--- src/rtl/glove_pkg.sv ---
// Shared constants and state encodings for the glove frame receiver.
package glove_pkg;

   localparam logic [7:0] DEF_SYNC_BYTE   = 8'hA5;
   localparam logic [4:0] DEF_STATUS_ADDR = 5'd8;
   localparam logic [4:0] DEF_DATA_ADDR   = 5'd0;
   localparam int         DEF_RRDY_BIT    = 7;

   typedef enum logic [1:0] {S_IDLE, S_POLL, S_READ, S_GAP} bus_state_e;
   typedef enum logic [1:0] {P_HUNT, P_PAYLOAD, P_CKSUM} prs_state_e;

endpackage

--- src/rtl/glove_frame_parser.sv ---
// Sync hunt and frame assembly from a byte strobe; holds the last good frame.
// GLOVE_RX_CHECKSUM_EN adds a trailing mod-256 checksum byte per frame.
module glove_frame_parser
   import glove_pkg::*;
#(
   parameter int         P         = 10,
   parameter logic [7:0] SYNC_BYTE = DEF_SYNC_BYTE
) (
   input  logic             avm_clk,
   input  logic             avm_rst,
   input  logic             abort_i,
   input  logic             byte_vld_i,
   input  logic [7:0]       byte_i,
   output logic [8*P-1:0]   frame_o,
   output logic             good_o,
   output logic             valid_o,
   output logic             err_o,
   output logic             busy_o
);

   localparam int IW = (P > 1) ? $clog2(P) : 1;

   prs_state_e         state_q, state_d;
   logic [IW-1:0]      idx_q, idx_d;
   logic [8*P-1:0]     shadow_q, shadow_d;
   logic [8*P-1:0]     frame_q, frame_d;
   logic [7:0]         sum_q, sum_d;
   logic [8*P+7:0]     wide;
   logic               valid_q;
   logic               good;
`ifdef GLOVE_RX_CHECKSUM_EN
   logic               bad;
   logic               err_q;
`endif

   // Shadow shifts left so the first payload byte ends up in the top bits.
   assign wide = {shadow_q, byte_i};

   always_comb begin
      state_d  = state_q;
      idx_d    = idx_q;
      shadow_d = shadow_q;
      frame_d  = frame_q;
      sum_d    = sum_q;
      good     = 1'b0;
`ifdef GLOVE_RX_CHECKSUM_EN
      bad      = 1'b0;
`endif
      if (abort_i) begin
         state_d = P_HUNT;
      end else if (byte_vld_i) begin
         case (state_q)
            P_HUNT: begin
               if (byte_i == SYNC_BYTE) begin
                  state_d = P_PAYLOAD;
                  idx_d   = '0;
                  sum_d   = 8'd0;
               end
            end
            P_PAYLOAD: begin
               shadow_d = wide[8*P-1:0];
               sum_d    = sum_q + byte_i;
               idx_d    = idx_q + 1'b1;
               if (idx_q == IW'(P-1)) begin
`ifdef GLOVE_RX_CHECKSUM_EN
                  state_d = P_CKSUM;
`else
                  state_d = P_HUNT;
                  good    = 1'b1;
                  frame_d = wide[8*P-1:0];
`endif
               end
            end
`ifdef GLOVE_RX_CHECKSUM_EN
            P_CKSUM: begin
               state_d = P_HUNT;
               if (byte_i == sum_q) begin
                  good    = 1'b1;
                  frame_d = shadow_q;
               end else begin
                  bad = 1'b1;
               end
            end
`endif
            default: state_d = P_HUNT;
         endcase
      end
   end

   always_ff @(posedge avm_clk or negedge avm_rst) begin
      if (!avm_rst) begin
         state_q  <= P_HUNT;
         idx_q    <= '0;
         shadow_q <= '0;
         frame_q  <= '0;
         sum_q    <= 8'd0;
         valid_q  <= 1'b0;
      end else begin
         state_q  <= state_d;
         idx_q    <= idx_d;
         shadow_q <= shadow_d;
         frame_q  <= frame_d;
         sum_q    <= sum_d;
         valid_q  <= good;
      end
   end

`ifdef GLOVE_RX_CHECKSUM_EN
   always_ff @(posedge avm_clk or negedge avm_rst) begin
      if (!avm_rst) err_q <= 1'b0;
      else          err_q <= bad;
   end
   assign err_o = err_q;
`else
   assign err_o = 1'b0;
`endif

   assign frame_o = frame_q;
   assign good_o  = good;
   assign valid_o = valid_q;
   assign busy_o  = (state_q != P_HUNT);

endmodule

--- src/rtl/glove_frame_rx.sv ---
// Avalon-MM poller for the RS232 UART feeding the glove frame parser.
// GLOVE_RX_CHECKSUM_EN enables per-frame checksum checking in the parser.
module glove_frame_rx
   import glove_pkg::*;
#(
   parameter int         NUM_CH       = 5,
   parameter int         BYTES_PER_CH = 2,
   parameter logic [7:0] SYNC_BYTE    = DEF_SYNC_BYTE,
   parameter logic [4:0] STATUS_ADDR  = DEF_STATUS_ADDR,
   parameter logic [4:0] DATA_ADDR    = DEF_DATA_ADDR,
   parameter int         RRDY_BIT     = DEF_RRDY_BIT,
   localparam int        P            = NUM_CH * BYTES_PER_CH
) (
   input  logic             avm_clk,
   input  logic             avm_rst,
   input  logic             i_enable,
   output logic [4:0]       avm_address,
   output logic             avm_read,
   input  logic [31:0]      avm_readdata,
   input  logic             avm_waitrequest,
   output logic [8*P-1:0]   o_frame,
   output logic             o_frame_valid,
   output logic             o_frame_err,
   output logic [15:0]      o_frame_cnt,
   output logic             o_busy
);

   bus_state_e  st_q, st_d;
   logic [15:0] cnt_q;
   logic        byte_vld;
   logic        good;
   logic        unused_rd;

   assign unused_rd = ^avm_readdata;

   // Bus outputs decode straight from the state register, so reset drops
   // avm_read in the same cycle.
   always_comb begin
      st_d        = st_q;
      avm_read    = 1'b0;
      avm_address = STATUS_ADDR;
      byte_vld    = 1'b0;
      case (st_q)
         S_IDLE: if (i_enable) st_d = S_POLL;
         S_POLL: begin
            avm_read = 1'b1;
            if (!avm_waitrequest)
               st_d = (avm_readdata[RRDY_BIT] && i_enable) ? S_READ : S_GAP;
         end
         S_READ: begin
            avm_read    = 1'b1;
            avm_address = DATA_ADDR;
            if (!avm_waitrequest) begin
               byte_vld = i_enable;
               st_d     = S_GAP;
            end
         end
         S_GAP:   st_d = i_enable ? S_POLL : S_IDLE;
         default: st_d = S_IDLE;
      endcase
   end

   always_ff @(posedge avm_clk or negedge avm_rst) begin
      if (!avm_rst) begin
         st_q  <= S_IDLE;
         cnt_q <= 16'd0;
      end else begin
         st_q <= st_d;
         if (good) cnt_q <= cnt_q + 16'd1;
      end
   end

   glove_frame_parser #(
      .P         (P),
      .SYNC_BYTE (SYNC_BYTE)
   ) u_parser (
      .avm_clk    (avm_clk),
      .avm_rst    (avm_rst),
      .abort_i    (!i_enable),
      .byte_vld_i (byte_vld),
      .byte_i     (avm_readdata[7:0]),
      .frame_o    (o_frame),
      .good_o     (good),
      .valid_o    (o_frame_valid),
      .err_o      (o_frame_err),
      .busy_o     (o_busy)
   );

   assign o_frame_cnt = cnt_q;

endmodule

--- config.mk ---
export PLATFORM = ihp-sg13g2
export DESIGN_NAME = glove_frame_rx
export DESIGN_NICKNAME = d
export VERILOG_FILES = /design/src/rtl/glove_pkg.sv /design/src/rtl/glove_frame_parser.sv /design/src/rtl/glove_frame_rx.sv
export SDC_FILE = /design/constraint.sdc
export NUM_CORES = 1
export LEC_CHECK = 0
export BUFFER_PORTS_ARGS = -buffer_cell sg13g2_buf_2
export CAP_MARGIN = 20
export CORE_MARGIN = 20
export CORE_UTILIZATION = 30
export CTS_CLUSTER_DIAMETER = 120
export DETAILED_ROUTE_END_ITERATION = 7
export PLACE_DENSITY = 0.61
export SETUP_SLACK_MARGIN = 0.4
export SLEW_MARGIN = 10
export SYNTH_ARGS = -nofsm -noshare
export SYNTH_HDL_FRONTEND = slang
export SYNTH_HIERARCHICAL = 1
export SYNTH_SLANG_ARGS = --single-unit
--- constraint.sdc ---
create_clock -name avm_clk -period 1.8 [get_ports avm_clk]
set_input_delay 0.27 -clock avm_clk [delete_from_list [all_inputs] [get_ports avm_clk]]
set_output_delay 0.27 -clock avm_clk [all_outputs]
set_load 0.03 [all_outputs]
==> results of run 1 <==
## worst reg2reg max path: stages (launching register included)
cell and delay (ns):
dfrbpq_1 0.18, nand2b_2 0.12, nor2_2 0.07, buf_1 0.08, buf_1 0.06, buf_1 0.06
buf_1 0.06, buf_1 0.06, buf_1 0.06, buf_1 0.06, buf_2 0.07, buf_1 0.07
buf_1 0.06, buf_1 0.06, buf_2 0.07, nand2b_2 0.10, buf_1 0.10, or3_1 0.13
o21ai_1 0.04
## cell usage after synthesis (all sizes together) (2+ instances only)
master	count	area (µm²)
nor3	5	52.6
o21ai	8	72.6
xor2	5	72.6
nor2b	2	21.8
dfrbpq	176	8620
nand2	7	54.4
xnor2	11	160
or3	2	27.2
a21oi	2	18.1
nor4	2	32.7
inv	10	54.4
mux2	152	2760
nand4	4	43.5
nand3	7	63.5
nor2	7	50.8
nand2b	7	68.9
buf	22	515
and2	3	27.2
tielo	2	14.5
## layer usage
metal   vias up  wire (µm)  GRT usage, %
Metal1     2166          -             -
Metal4        0        150        0.0286
Metal5        -          0             0
Metal3       30      10900          8.81
Metal2     1825      11200          11.1
## cells in the final DEF, fill, tap and decap left out, drive strengths merged
master  count
buf       259
dfrbpq    176
mux2      152
inv        26
xnor2      11
o21ai       8
nand3       7
nand2       7
nand2b      7
nor2        7
xor2        5
tielo       5
nor3        5
nand4       4
and2        3
or3         2
nor4        2
nor2b       2
a21oi       2
and3        1
a221oi      1
## metrics by stage
| stage | setup TNS [ns] | worst slack [ns] | utilization (%) | instance area [µm²] |
|---|---|---|---|---|
| after floorplan | -0.447 | -0.110 | - | 12800 |
| after global placement | -0.0326 | -0.0276 | 33.6 | 13900 |
| after detailed placement | -0.381 | -0.0639 | 33.6 | 13900 |
| after CTS | 0 | 0.135 | 38.0 | 15700 |
| after global routing | 0 | 0.0465 | 39.4 | 16200 |
| final | 0 | 0.163 | 39.4 | 16200 |
## state kept, by name, summed over array words and instances (netlist names)
name and cells:
o_frame_cnt 16, u_parser/valid_o 1, u_parser/frame_o 80, u_parser/state_q 1
st_q 2, u_parser/idx_q 4, u_parser/shadow_q 72
## worst paths after layout
path | from | to | slack [ns] | depth (start not counted)
max reg2reg | st_q[0] | u_parser/idx_q[0] | 0.16 | 18
max | st_q[0] | u_parser/idx_q[0] | 0.16 | 18
max in group asynchronous | avm_rst | u_parser/frame_o[56] | 1.06 | 4
min reg2reg | o_frame_cnt[15] | o_frame_cnt[15] | 0.29 | 1
min | avm_waitrequest | st_q[0] | 0.08 | 2
min in group asynchronous | avm_rst | u_parser/shadow_q[1] | 0.26 | 2
## what timing repair did
action,in CTS,in global routing
pin swaps,6,13
setup buffers,22,12
gates resized for setup,18,48
setup endpoints to repair,112,174
hold buffers,0,0
## where the power goes
group	switching (mW)	internal, mW
combinational	0.137	0.0745
clock	1.26	2.66
sequential	0.0118	5.31
## final cells by class
cell class                      instances  area, µm²
Tie cell                                5       36.3
Multi-Input combinational cell        226       3610
Fill cell                            2420      25000
Clock buffer                           49       1500
Timing Repair Buffer                  210       2320
Sequential cell                       176       8620
Clock inverter                         16       87.1
Inverter                               10       54.4
## cell families (layout without fill, tap and decap cells)
family | after synthesis | count (layout) | synth area share (%)
xor gates and xnor gates | 16 | 16 | 1.82
buffers and inverters | 32 | 285 | 4.47
DFF | 176 | 176 | 67.6
other | 2 | 5 | 0.114
muxes | 152 | 152 | 21.6
and+or+nand+nor | 47 | 47 | 3.57
AOI/OAI and AO/OA | 11 | 11 | 0.825
==> flow_metrics.env, run 1 <==
export IMPL_outcome="finished with violations"
export IMPL_violations="max-fanout violations"
export IMPL_fin_crit_sh_pct=90.9
export IMPL_cts_buffer_depth=3
export IMPL_path_max_fanout=5
export IMPL_vias=4021
export IMPL_leakage_nw=1700
export IMPL_fin_cells=692
export IMPL_post_place_cells=593
export IMPL_die_area_mm2=0.0606
export IMPL_drc=0
export IMPL_max_freq_mhz=611
export IMPL_start_util_pct=30.9
export IMPL_diodes=0
export IMPL_grt_pass1_wl_um=34100
export IMPL_cpPeakStageDelay_ns=0.18
export IMPL_post_route_min_period_ns=1.64
export IMPL_grt_use_total_pct=4.93
export IMPL_clkTransAtPathRegs_ns=0.03
export IMPL_hold_path_class="in -> reg"
export IMPL_core_mm2=0.0413
export IMPL_grt_overflow_total=0
export IMPL_slew_headroom_pct=90.3
export IMPL_drv_fanout=1
export IMPL_dp_hpwl_um=16200
export IMPL_clock_sinks=176
export IMPL_drtIter0Drc=100
export IMPL_worstPathArrival_ns=1.87
export IMPL_ant_nets=0
export IMPL_final_nets=714
export IMPL_worst_path_buf_inv=13
export IMPL_nWellTaps=0
export IMPL_start_kind="flop"
export IMPL_hold_viol=0
export IMPL_antenna_found_initial=0
export IMPL_cap_violations=0
export IMPL_worstSetupPathType="reg -> reg"
export IMPL_synth_seq_cells=176
export IMPL_num_io_pins=141
export IMPL_drt_vias_per_instance=5.81
export IMPL_cp_cell_sequence="nand2b_2, nor2_2, buf_1, buf_1, buf_1, buf_1, buf_1, buf_1, buf_1, buf_2, buf_1, buf_1, buf_1, buf_2, nand2b_2, buf_1, or3_1, o21ai_1"
export IMPL_cts_buffers=49
export IMPL_wl_per_cell_um=32.2
export IMPL_ys_seq_area_share_pct=67.6
export IMPL_synth_area_per_cell_um2=29.3
export IMPL_grt_pass1_vias=4651
export IMPL_dr_pass1_iters=4
export IMPL_ctsHtreeMaxLevel=5
export IMPL_cp_top_family="buffers and inverters"
export IMPL_gp_congestion=0.534
export IMPL_worst_slew_pin_slew_ns=0.243
export IMPL_clockRootBuffer="buf_8"
export IMPL_clk_latency_ns=0.37
export IMPL_hold_ws_ns=0.0762
export IMPL_setup_violations=0
export IMPL_cts_tree="done"
export IMPL_rsz0062_at_grt="true"
export IMPL_syn_area_mm2=0.0128
export IMPL_clock_skew_ns=0.00480
export IMPL_die_x_um=246
export IMPL_cp_end_kind="flop"
export IMPL_ir_drop_mv=4.66
export IMPL_slew_violations=0
export IMPL_syn_to_final_growth_pct=27.2
export IMPL_ys_types=30
export IMPL_crit_slowest_cell="dfrbpq_1"
export IMPL_drt_wl_total_um=22300
export IMPL_ys_flop_type="dfrbpq_1"
export IMPL_row_count=53
export IMPL_crit_top_cell="buf_1"
export IMPL_p_per_area_mw_per_mm2=583
export IMPL_die_h_um=246
export IMPL_grt_start_max_net_pins=17
export IMPL_netlist_instances=436
export IMPL_fin_total_pwr_mw=9.46
export IMPL_drive_gt1_share_pct=31.6
export IMPL_required_ns=2.04
export IMPL_yosys_warnings=4
export IMPL_io_buffers=111
(Power assumes the default switching activity.)
==> run 2, diff against run 1 <==
--- a/config.mk
+++ b/config.mk
@@ -7,11 +7,13 @@
 export LEC_CHECK = 0
 export BUFFER_PORTS_ARGS = -buffer_cell sg13g2_buf_2
 export CAP_MARGIN = 20
+export CELL_PAD_IN_SITES_DETAIL_PLACEMENT = 0
+export CELL_PAD_IN_SITES_GLOBAL_PLACEMENT = 1
 export CORE_MARGIN = 20
 export CORE_UTILIZATION = 30
 export CTS_CLUSTER_DIAMETER = 120
 export DETAILED_ROUTE_END_ITERATION = 7
-export PLACE_DENSITY = 0.61
+export PLACE_DENSITY = 0.68
 export SETUP_SLACK_MARGIN = 0.4
 export SLEW_MARGIN = 10
 export SYNTH_ARGS = -nofsm -noshare
==> run 2 against run 1 <==
  * Final cell count decreased by 2.7%
  * Largest power group unchanged
  * The run still ends with max-fanout violations unresolved
  * Die area stayed put
  * Setup slack better by 0.040 ns
  * Critical endpoint is now o_frame_cnt[9]
  * Register-to-register slack gained 0.04 ns
  * Sequential cell count unchanged
==> flow_metrics.env, run 2 (synthesized netlist as in run 1, its figures left out) <==
export IMPL_start_kind="flop"
export IMPL_drtIter0Drc=123
export IMPL_die_x_um=246
export IMPL_ant_nets=0
export IMPL_slew_headroom_pct=89.6
export IMPL_cp_endpoint="o_frame_cnt[9]"
export IMPL_grt_overflow_total=0
export IMPL_io_buffers=111
export IMPL_nWellTaps=0
export IMPL_dr_pass1_iters=4
export IMPL_clock_sinks=176
export IMPL_ctsHtreeMaxLevel=5
export IMPL_cts_tree="done"
export IMPL_worst_slew_pin_slew_ns=0.260
export IMPL_final_common_cell="dfrbpq_1"
export IMPL_fin_total_pwr_mw=9.55
export IMPL_fin_cells=673
export IMPL_final_cell_mix="dfrbpq_1 (176), mux2_1 (151), buf_2 (123), buf_8 (49), buf_1 (43)"
export IMPL_fin_area_mm2=0.0160
export IMPL_pwr_share_seq_pct=55.8
export IMPL_antenna_found_initial=0
export IMPL_worst_path_buf_inv=2
export IMPL_violations="max-fanout violations"
export IMPL_die_area_mm2=0.0606
export IMPL_crit_path_start="st_q[0]"
export IMPL_rr_endpoint="o_frame_cnt[9]"
export IMPL_fin_crit_sh_pct=88.7
export IMPL_gp_congestion=0.530
export IMPL_setup_ws_ns=0.204
export IMPL_r2r_cells=11
export IMPL_internal_power_mw=8.11
export IMPL_drt_vias_per_instance=5.99
export IMPL_setup_violations=0
export IMPL_row_count=53
export IMPL_path_max_fanout=3
export IMPL_ir_drop_mv=9.05
export IMPL_grt_start_max_net_pins=17
export IMPL_crit_slowest_cell="dfrbpq_1"
export IMPL_cts_buffers=49
export IMPL_drt_metal2_wl_um=10800
export IMPL_drc=0
export IMPL_worstSetupPathType="reg -> reg"
export IMPL_r2r_setup_slack_ns=0.20
export IMPL_dr_wl_metal3_um=10900
export IMPL_comb_power_share_pct=3.0
export IMPL_vias=4029
export IMPL_core_mm2=0.0413
export IMPL_cp_cell_sequence="nand2b_1, nor2_2, nand2_2, nor4_2, nor2b_2, buf_8, nand4_1, buf_2, or3_2, nor3_2, xor2_1"
export IMPL_clock_skew_ns=0.00498
export IMPL_largest_reg_flops=80
export IMPL_switching_power_mw=1.43
export IMPL_drive_gt1_share_pct=31.4
export IMPL_drt_wl_total_um=21800
export IMPL_num_io_pins=141
export IMPL_outcome="finished with violations"
export IMPL_cap_violations=0
export IMPL_dr_wl_metal4_um=147
export IMPL_leakage_nw=1710
export IMPL_cpPeakStageDelay_ns=0.18
export IMPL_final_nets=695
export IMPL_rsz0062_at_grt="true"
export IMPL_hold_viol=0
export IMPL_grt_pass1_vias=4652
export IMPL_slew_violations=0
export IMPL_hold_path_class="in -> reg"
export IMPL_cts_buffer_depth=3
export IMPL_die_h_um=246
export IMPL_clk_latency_ns=0.37
export IMPL_post_route_min_period_ns=1.60
export IMPL_pre_cts_ws_ns=-0.139
export IMPL_post_place_cells=588
export IMPL_clkPwrFrac_pct=41.2
export IMPL_p_per_area_mw_per_mm2=596
export IMPL_placed_area_mm2=0.0139
export IMPL_dp_hpwl_um=16000
export IMPL_tns_ns=0
export IMPL_top_layer="Metal4"
export IMPL_r2r_start="st_q[0]"
export IMPL_p_sw_share_pct=15.0
export IMPL_worstSetupPathDepth=11
export IMPL_required_ns=2.04
export IMPL_worstPathArrival_ns=1.84
export IMPL_start_util_pct=30.9
export IMPL_syn_to_final_growth_pct=25.5
export IMPL_diodes=0
export IMPL_grt_pass1_wl_um=33500
export IMPL_clockRootBuffer="buf_8"
export IMPL_grt_use_total_pct=4.79
export IMPL_max_freq_mhz=626
export IMPL_cp_top_family="simple AND/OR/NAND/NOR gates"
export IMPL_drv_fanout=1
export IMPL_wl_per_cell_um=32.3
export IMPL_clkTransAtPathRegs_ns=0.03
export IMPL_cts_hold_buf=0
export IMPL_cp_end_kind="flop"
[run 2: final cells by class]
cell class | instances | area [µm²]
clock inverter | 16 | 87.1
timing repair buffer | 191 | 2120
fill | 2412 | 25200
inverter | 10 | 54.4
sequential | 176 | 8620
clock buffer | 49 | 1500
tie | 5 | 36.3
multi-input combinational | 226 | 3580
[run 2: metrics by stage]
stage	hold slack (ns)	utilization, %
detailed placement	0.279	33.7
floorplan	0.299	-
global placement	0.272	33.7
global route	0.0385	38.8
finish	0.0590	38.8
CTS	0.0375	37.9
[run 2: per-layer routing]
layer	track usage, %	vias up
Metal1	-	2129
Metal5	0	-
Metal3	8.62	28
Metal2	10.7	1872
Metal4	0.0286	0
[run 2: timing repair]
item,CTS,global route
pin swaps,4,2
gates resized for setup,9,35
setup buffers,14,6
setup endpoints to repair,104,141
[run 2: worst min path at each step]
stage | from | endpoint | cells after the start
after detailed placement | o_frame_cnt[15] | o_frame_cnt[15] | 1
final | avm_waitrequest | st_q[1] | 2
after floorplan | u_parser/shadow_q[64] | u_parser/frame_o[72] | 1
after CTS | avm_waitrequest | st_q[1] | 2
after global routing | avm_waitrequest | st_q[0] | 2
after global placement | o_frame_cnt[15] | o_frame_cnt[15] | 1
[run 2: power groups by stage]
stage | combinational [mW] | sequential (mW) | clock (mW)
global route | 0.307 | 5.32 | 4.18
finish | 0.286 | 5.32 | 3.94
detailed placement | 0.183 | 5.37 | 0
CTS | 0.200 | 5.32 | 4.00
floorplan | 0.0767 | 5.37 | 0
global placement | 0.175 | 5.37 | 0
==> run 3, diff against run 2 <==
--- a/config.mk
+++ b/config.mk
@@ -5,16 +5,17 @@
 export SDC_FILE = /design/constraint.sdc
 export NUM_CORES = 1
 export LEC_CHECK = 0
-export BUFFER_PORTS_ARGS = -buffer_cell sg13g2_buf_2
 export CAP_MARGIN = 20
 export CELL_PAD_IN_SITES_DETAIL_PLACEMENT = 0
 export CELL_PAD_IN_SITES_GLOBAL_PLACEMENT = 1
 export CORE_MARGIN = 20
 export CORE_UTILIZATION = 30
+export CTS_BUF_LIST = sg13g2_buf_2 sg13g2_buf_4 sg13g2_buf_8
 export CTS_CLUSTER_DIAMETER = 120
 export DETAILED_ROUTE_END_ITERATION = 7
-export PLACE_DENSITY = 0.68
-export SETUP_SLACK_MARGIN = 0.4
+export DONT_BUFFER_PORTS = 1
+export PLACE_DENSITY = 0.63
+export SETUP_SLACK_MARGIN = 0.1
 export SLEW_MARGIN = 10
 export SYNTH_ARGS = -nofsm -noshare
 export SYNTH_HDL_FRONTEND = slang
==> run 3 against run 2 <==
  * The run still ends with max-fanout violations unresolved
  * Cell area decreased by 13%
  * Hold slack got worse by 0.012 ns
  * Sequential power about the same
  * First-iteration DRC count increased by 26%
  * Setup slack got worse by 0.078 ns
  * Sequential cell count unchanged
  * Core utilization decreased by 5.1 points
  * Clock power decreased by 19%
  * Final cell count decreased by 22%
  * Die area unchanged
  * Critical path type unchanged
  * Largest cell class unchanged
  * Largest power group unchanged
==> flow_metrics.env, run 3 (synthesized netlist as in run 1, its figures left out) <==
export IMPL_outcome="finished with violations"
export IMPL_violations="max-fanout violations"
export IMPL_comb_power_share_pct=1.1
export IMPL_cts_resized=0
export IMPL_fin_area_mm2=0.0139
export IMPL_slew_headroom_pct=87.0
export IMPL_antenna_found_initial=0
export IMPL_final_cell_mix="dfrbpq_1 (176), mux2_1 (151), buf_8 (52), inv_1 (26), buf_1 (22)"
export IMPL_path_max_fanout=6
export IMPL_hold_viol=0
export IMPL_worstPathArrival_ns=1.85
export IMPL_slew_violations=0
export IMPL_hp_start="avm_waitrequest"
export IMPL_fill_cells=2501
export IMPL_drc=0
export IMPL_die_area_mm2=0.0606
export IMPL_r2r_start="st_q[0]"
export IMPL_final_nets=545
export IMPL_ant_nets=0
export IMPL_clkTransAtPathRegs_ns=0.03
export IMPL_p_per_area_mw_per_mm2=619
export IMPL_gp_congestion=0.537
export IMPL_cts_tree="done"
export IMPL_final_common_cell="dfrbpq_1"
export IMPL_grt_start_max_net_pins=177
export IMPL_placed_area_mm2=0.0126
export IMPL_hold_ws_ns=0.0470
export IMPL_fin_total_pwr_mw=8.62
export IMPL_cp_end_kind="flop"
export IMPL_worstSetupPathType="reg -> reg"
export IMPL_syn_to_final_growth_pct=9.02
export IMPL_post_route_min_period_ns=1.67
export IMPL_clockRootBuffer="buf_8"
export IMPL_nWellTaps=0
export IMPL_io_buffers=0
export IMPL_cts_hold_buf=0
export IMPL_required_ns=1.98
export IMPL_dp_hpwl_um=14000
export IMPL_clkPwrFrac_pct=37.2
export IMPL_leakage_nw=1800
export IMPL_grt_pass1_vias=3924
export IMPL_setup_violations=0
export IMPL_grt_pass1_wl_um=31500
export IMPL_grt_overflow_total=0
export IMPL_start_util_pct=30.9
export IMPL_drt_vias_per_instance=6.58
export IMPL_clk_latency_ns=0.30
export IMPL_pwr_share_seq_pct=61.7
export IMPL_p_sw_share_pct=14.6
export IMPL_ctsHtreeMaxLevel=5
export IMPL_num_io_pins=141
export IMPL_rsz0062_at_grt="true"
export IMPL_cap_violations=0
export IMPL_largest_reg_flops=80
export IMPL_cts_buffer_depth=3
export IMPL_diodes=0
export IMPL_multi_input_area_mm2=0.00357
export IMPL_die_x_um=246
export IMPL_wl_per_cell_um=39.7
export IMPL_drv_fanout=1
export IMPL_r2r_cells=12
export IMPL_hold_depth=1
export IMPL_start_kind="flop"
export IMPL_clock_sinks=176
export IMPL_crit_path_start="st_q[0]"
export IMPL_ir_drop_mv=7.81
export IMPL_regArea_mm2=0.00862
export IMPL_vias=3443
export IMPL_cts_buffers=49
export IMPL_worst_slew_pin_slew_ns=0.326
export IMPL_drtIter0Drc=155
export IMPL_max_freq_mhz=597
export IMPL_grt_use_total_pct=4.61
export IMPL_drive_gt1_share_pct=14.9
export IMPL_hold_path_class="in -> reg"
export IMPL_dr_pass1_iters=4
export IMPL_drt_wl_total_um=20800
export IMPL_switching_power_mw=1.25
export IMPL_fin_crit_sh_pct=93.0
export IMPL_row_count=53
export IMPL_core_mm2=0.0413
export IMPL_die_h_um=246
export IMPL_clock_skew_ns=0.00513
export IMPL_internal_power_mw=7.36
-- run 3: repair_timing --
item,4_1_cts,5_1_grt
pin swaps,0,5
setup buffers,1,7
setup endpoints to repair,4,6
endpoints found under the hold margin,0,0
-- run 3: through the flow --
stage	util, %	std cells	setup WS (ns)	TNS [ns]
after floorplan	-	439	-0.113	-0.464
after global placement	30.5	450	-0.0121	-0.0121
after detailed placement	30.5	450	-0.0206	-0.0306
after CTS	33.6	516	0.117	0
after global routing	33.7	523	-0.00708	-0.00708
final	33.7	523	0.126	0
-- run 3: metal layers --
layer   track usage [%]  up-vias  wire length (µm)
Metal5                0        -                 0
Metal4                0        0                35
Metal3             8.17       10             10300
Metal2             10.5     1613             10500
Metal1                -     1820                 -
-- run 3: worst paths after layout --
kind / to / slack [ns]
worst min register to register: u_parser/shadow_q[66] / 0.32
min in group asynchronous: u_parser/frame_o[27] / 0.09
worst min-delay path: st_q[0] / 0.05
worst max-delay path: o_frame_cnt[14] / 0.13
worst max register to register: o_frame_cnt[14] / 0.13
max in group asynchronous: u_parser/shadow_q[47] / 1.53
-- run 3: critical path, stage by stage, from the launching register on --
cell and delay [ns]:
dfrbpq_1 0.17, nand2b_1 0.11, nor2_2 0.09, nand2_2 0.06, nor4_2 0.14, nor2b_2 0.15, buf_8 0.09, nand4_1 0.12
buf_2 0.13, nor3_2 0.13, buf_8 0.12, nand4_1 0.12, xnor2_1 0.12
-- run 3: power groups by stage --
stage / Combinational (mW) / Clock, mW / Sequential (mW)
finish: 0.0933 / 3.20 / 5.32
global placement: 0.0872 / 0 / 5.37
detailed placement: 0.0887 / 0 / 5.37
global route: 0.103 / 3.43 / 5.32
CTS: 0.0891 / 3.26 / 5.32
floorplan: 0.0767 / 0 / 5.37
-- run 3: final cells by class --
class	count	share of cell area, %
Sequential cell	176	62.0
Tie cell	5	0.261
Clock inverter	16	0.626
Multi-Input combinational cell	226	25.6
Inverter	10	0.391
Clock buffer	49	8.31
Timing Repair Buffer	41	2.78
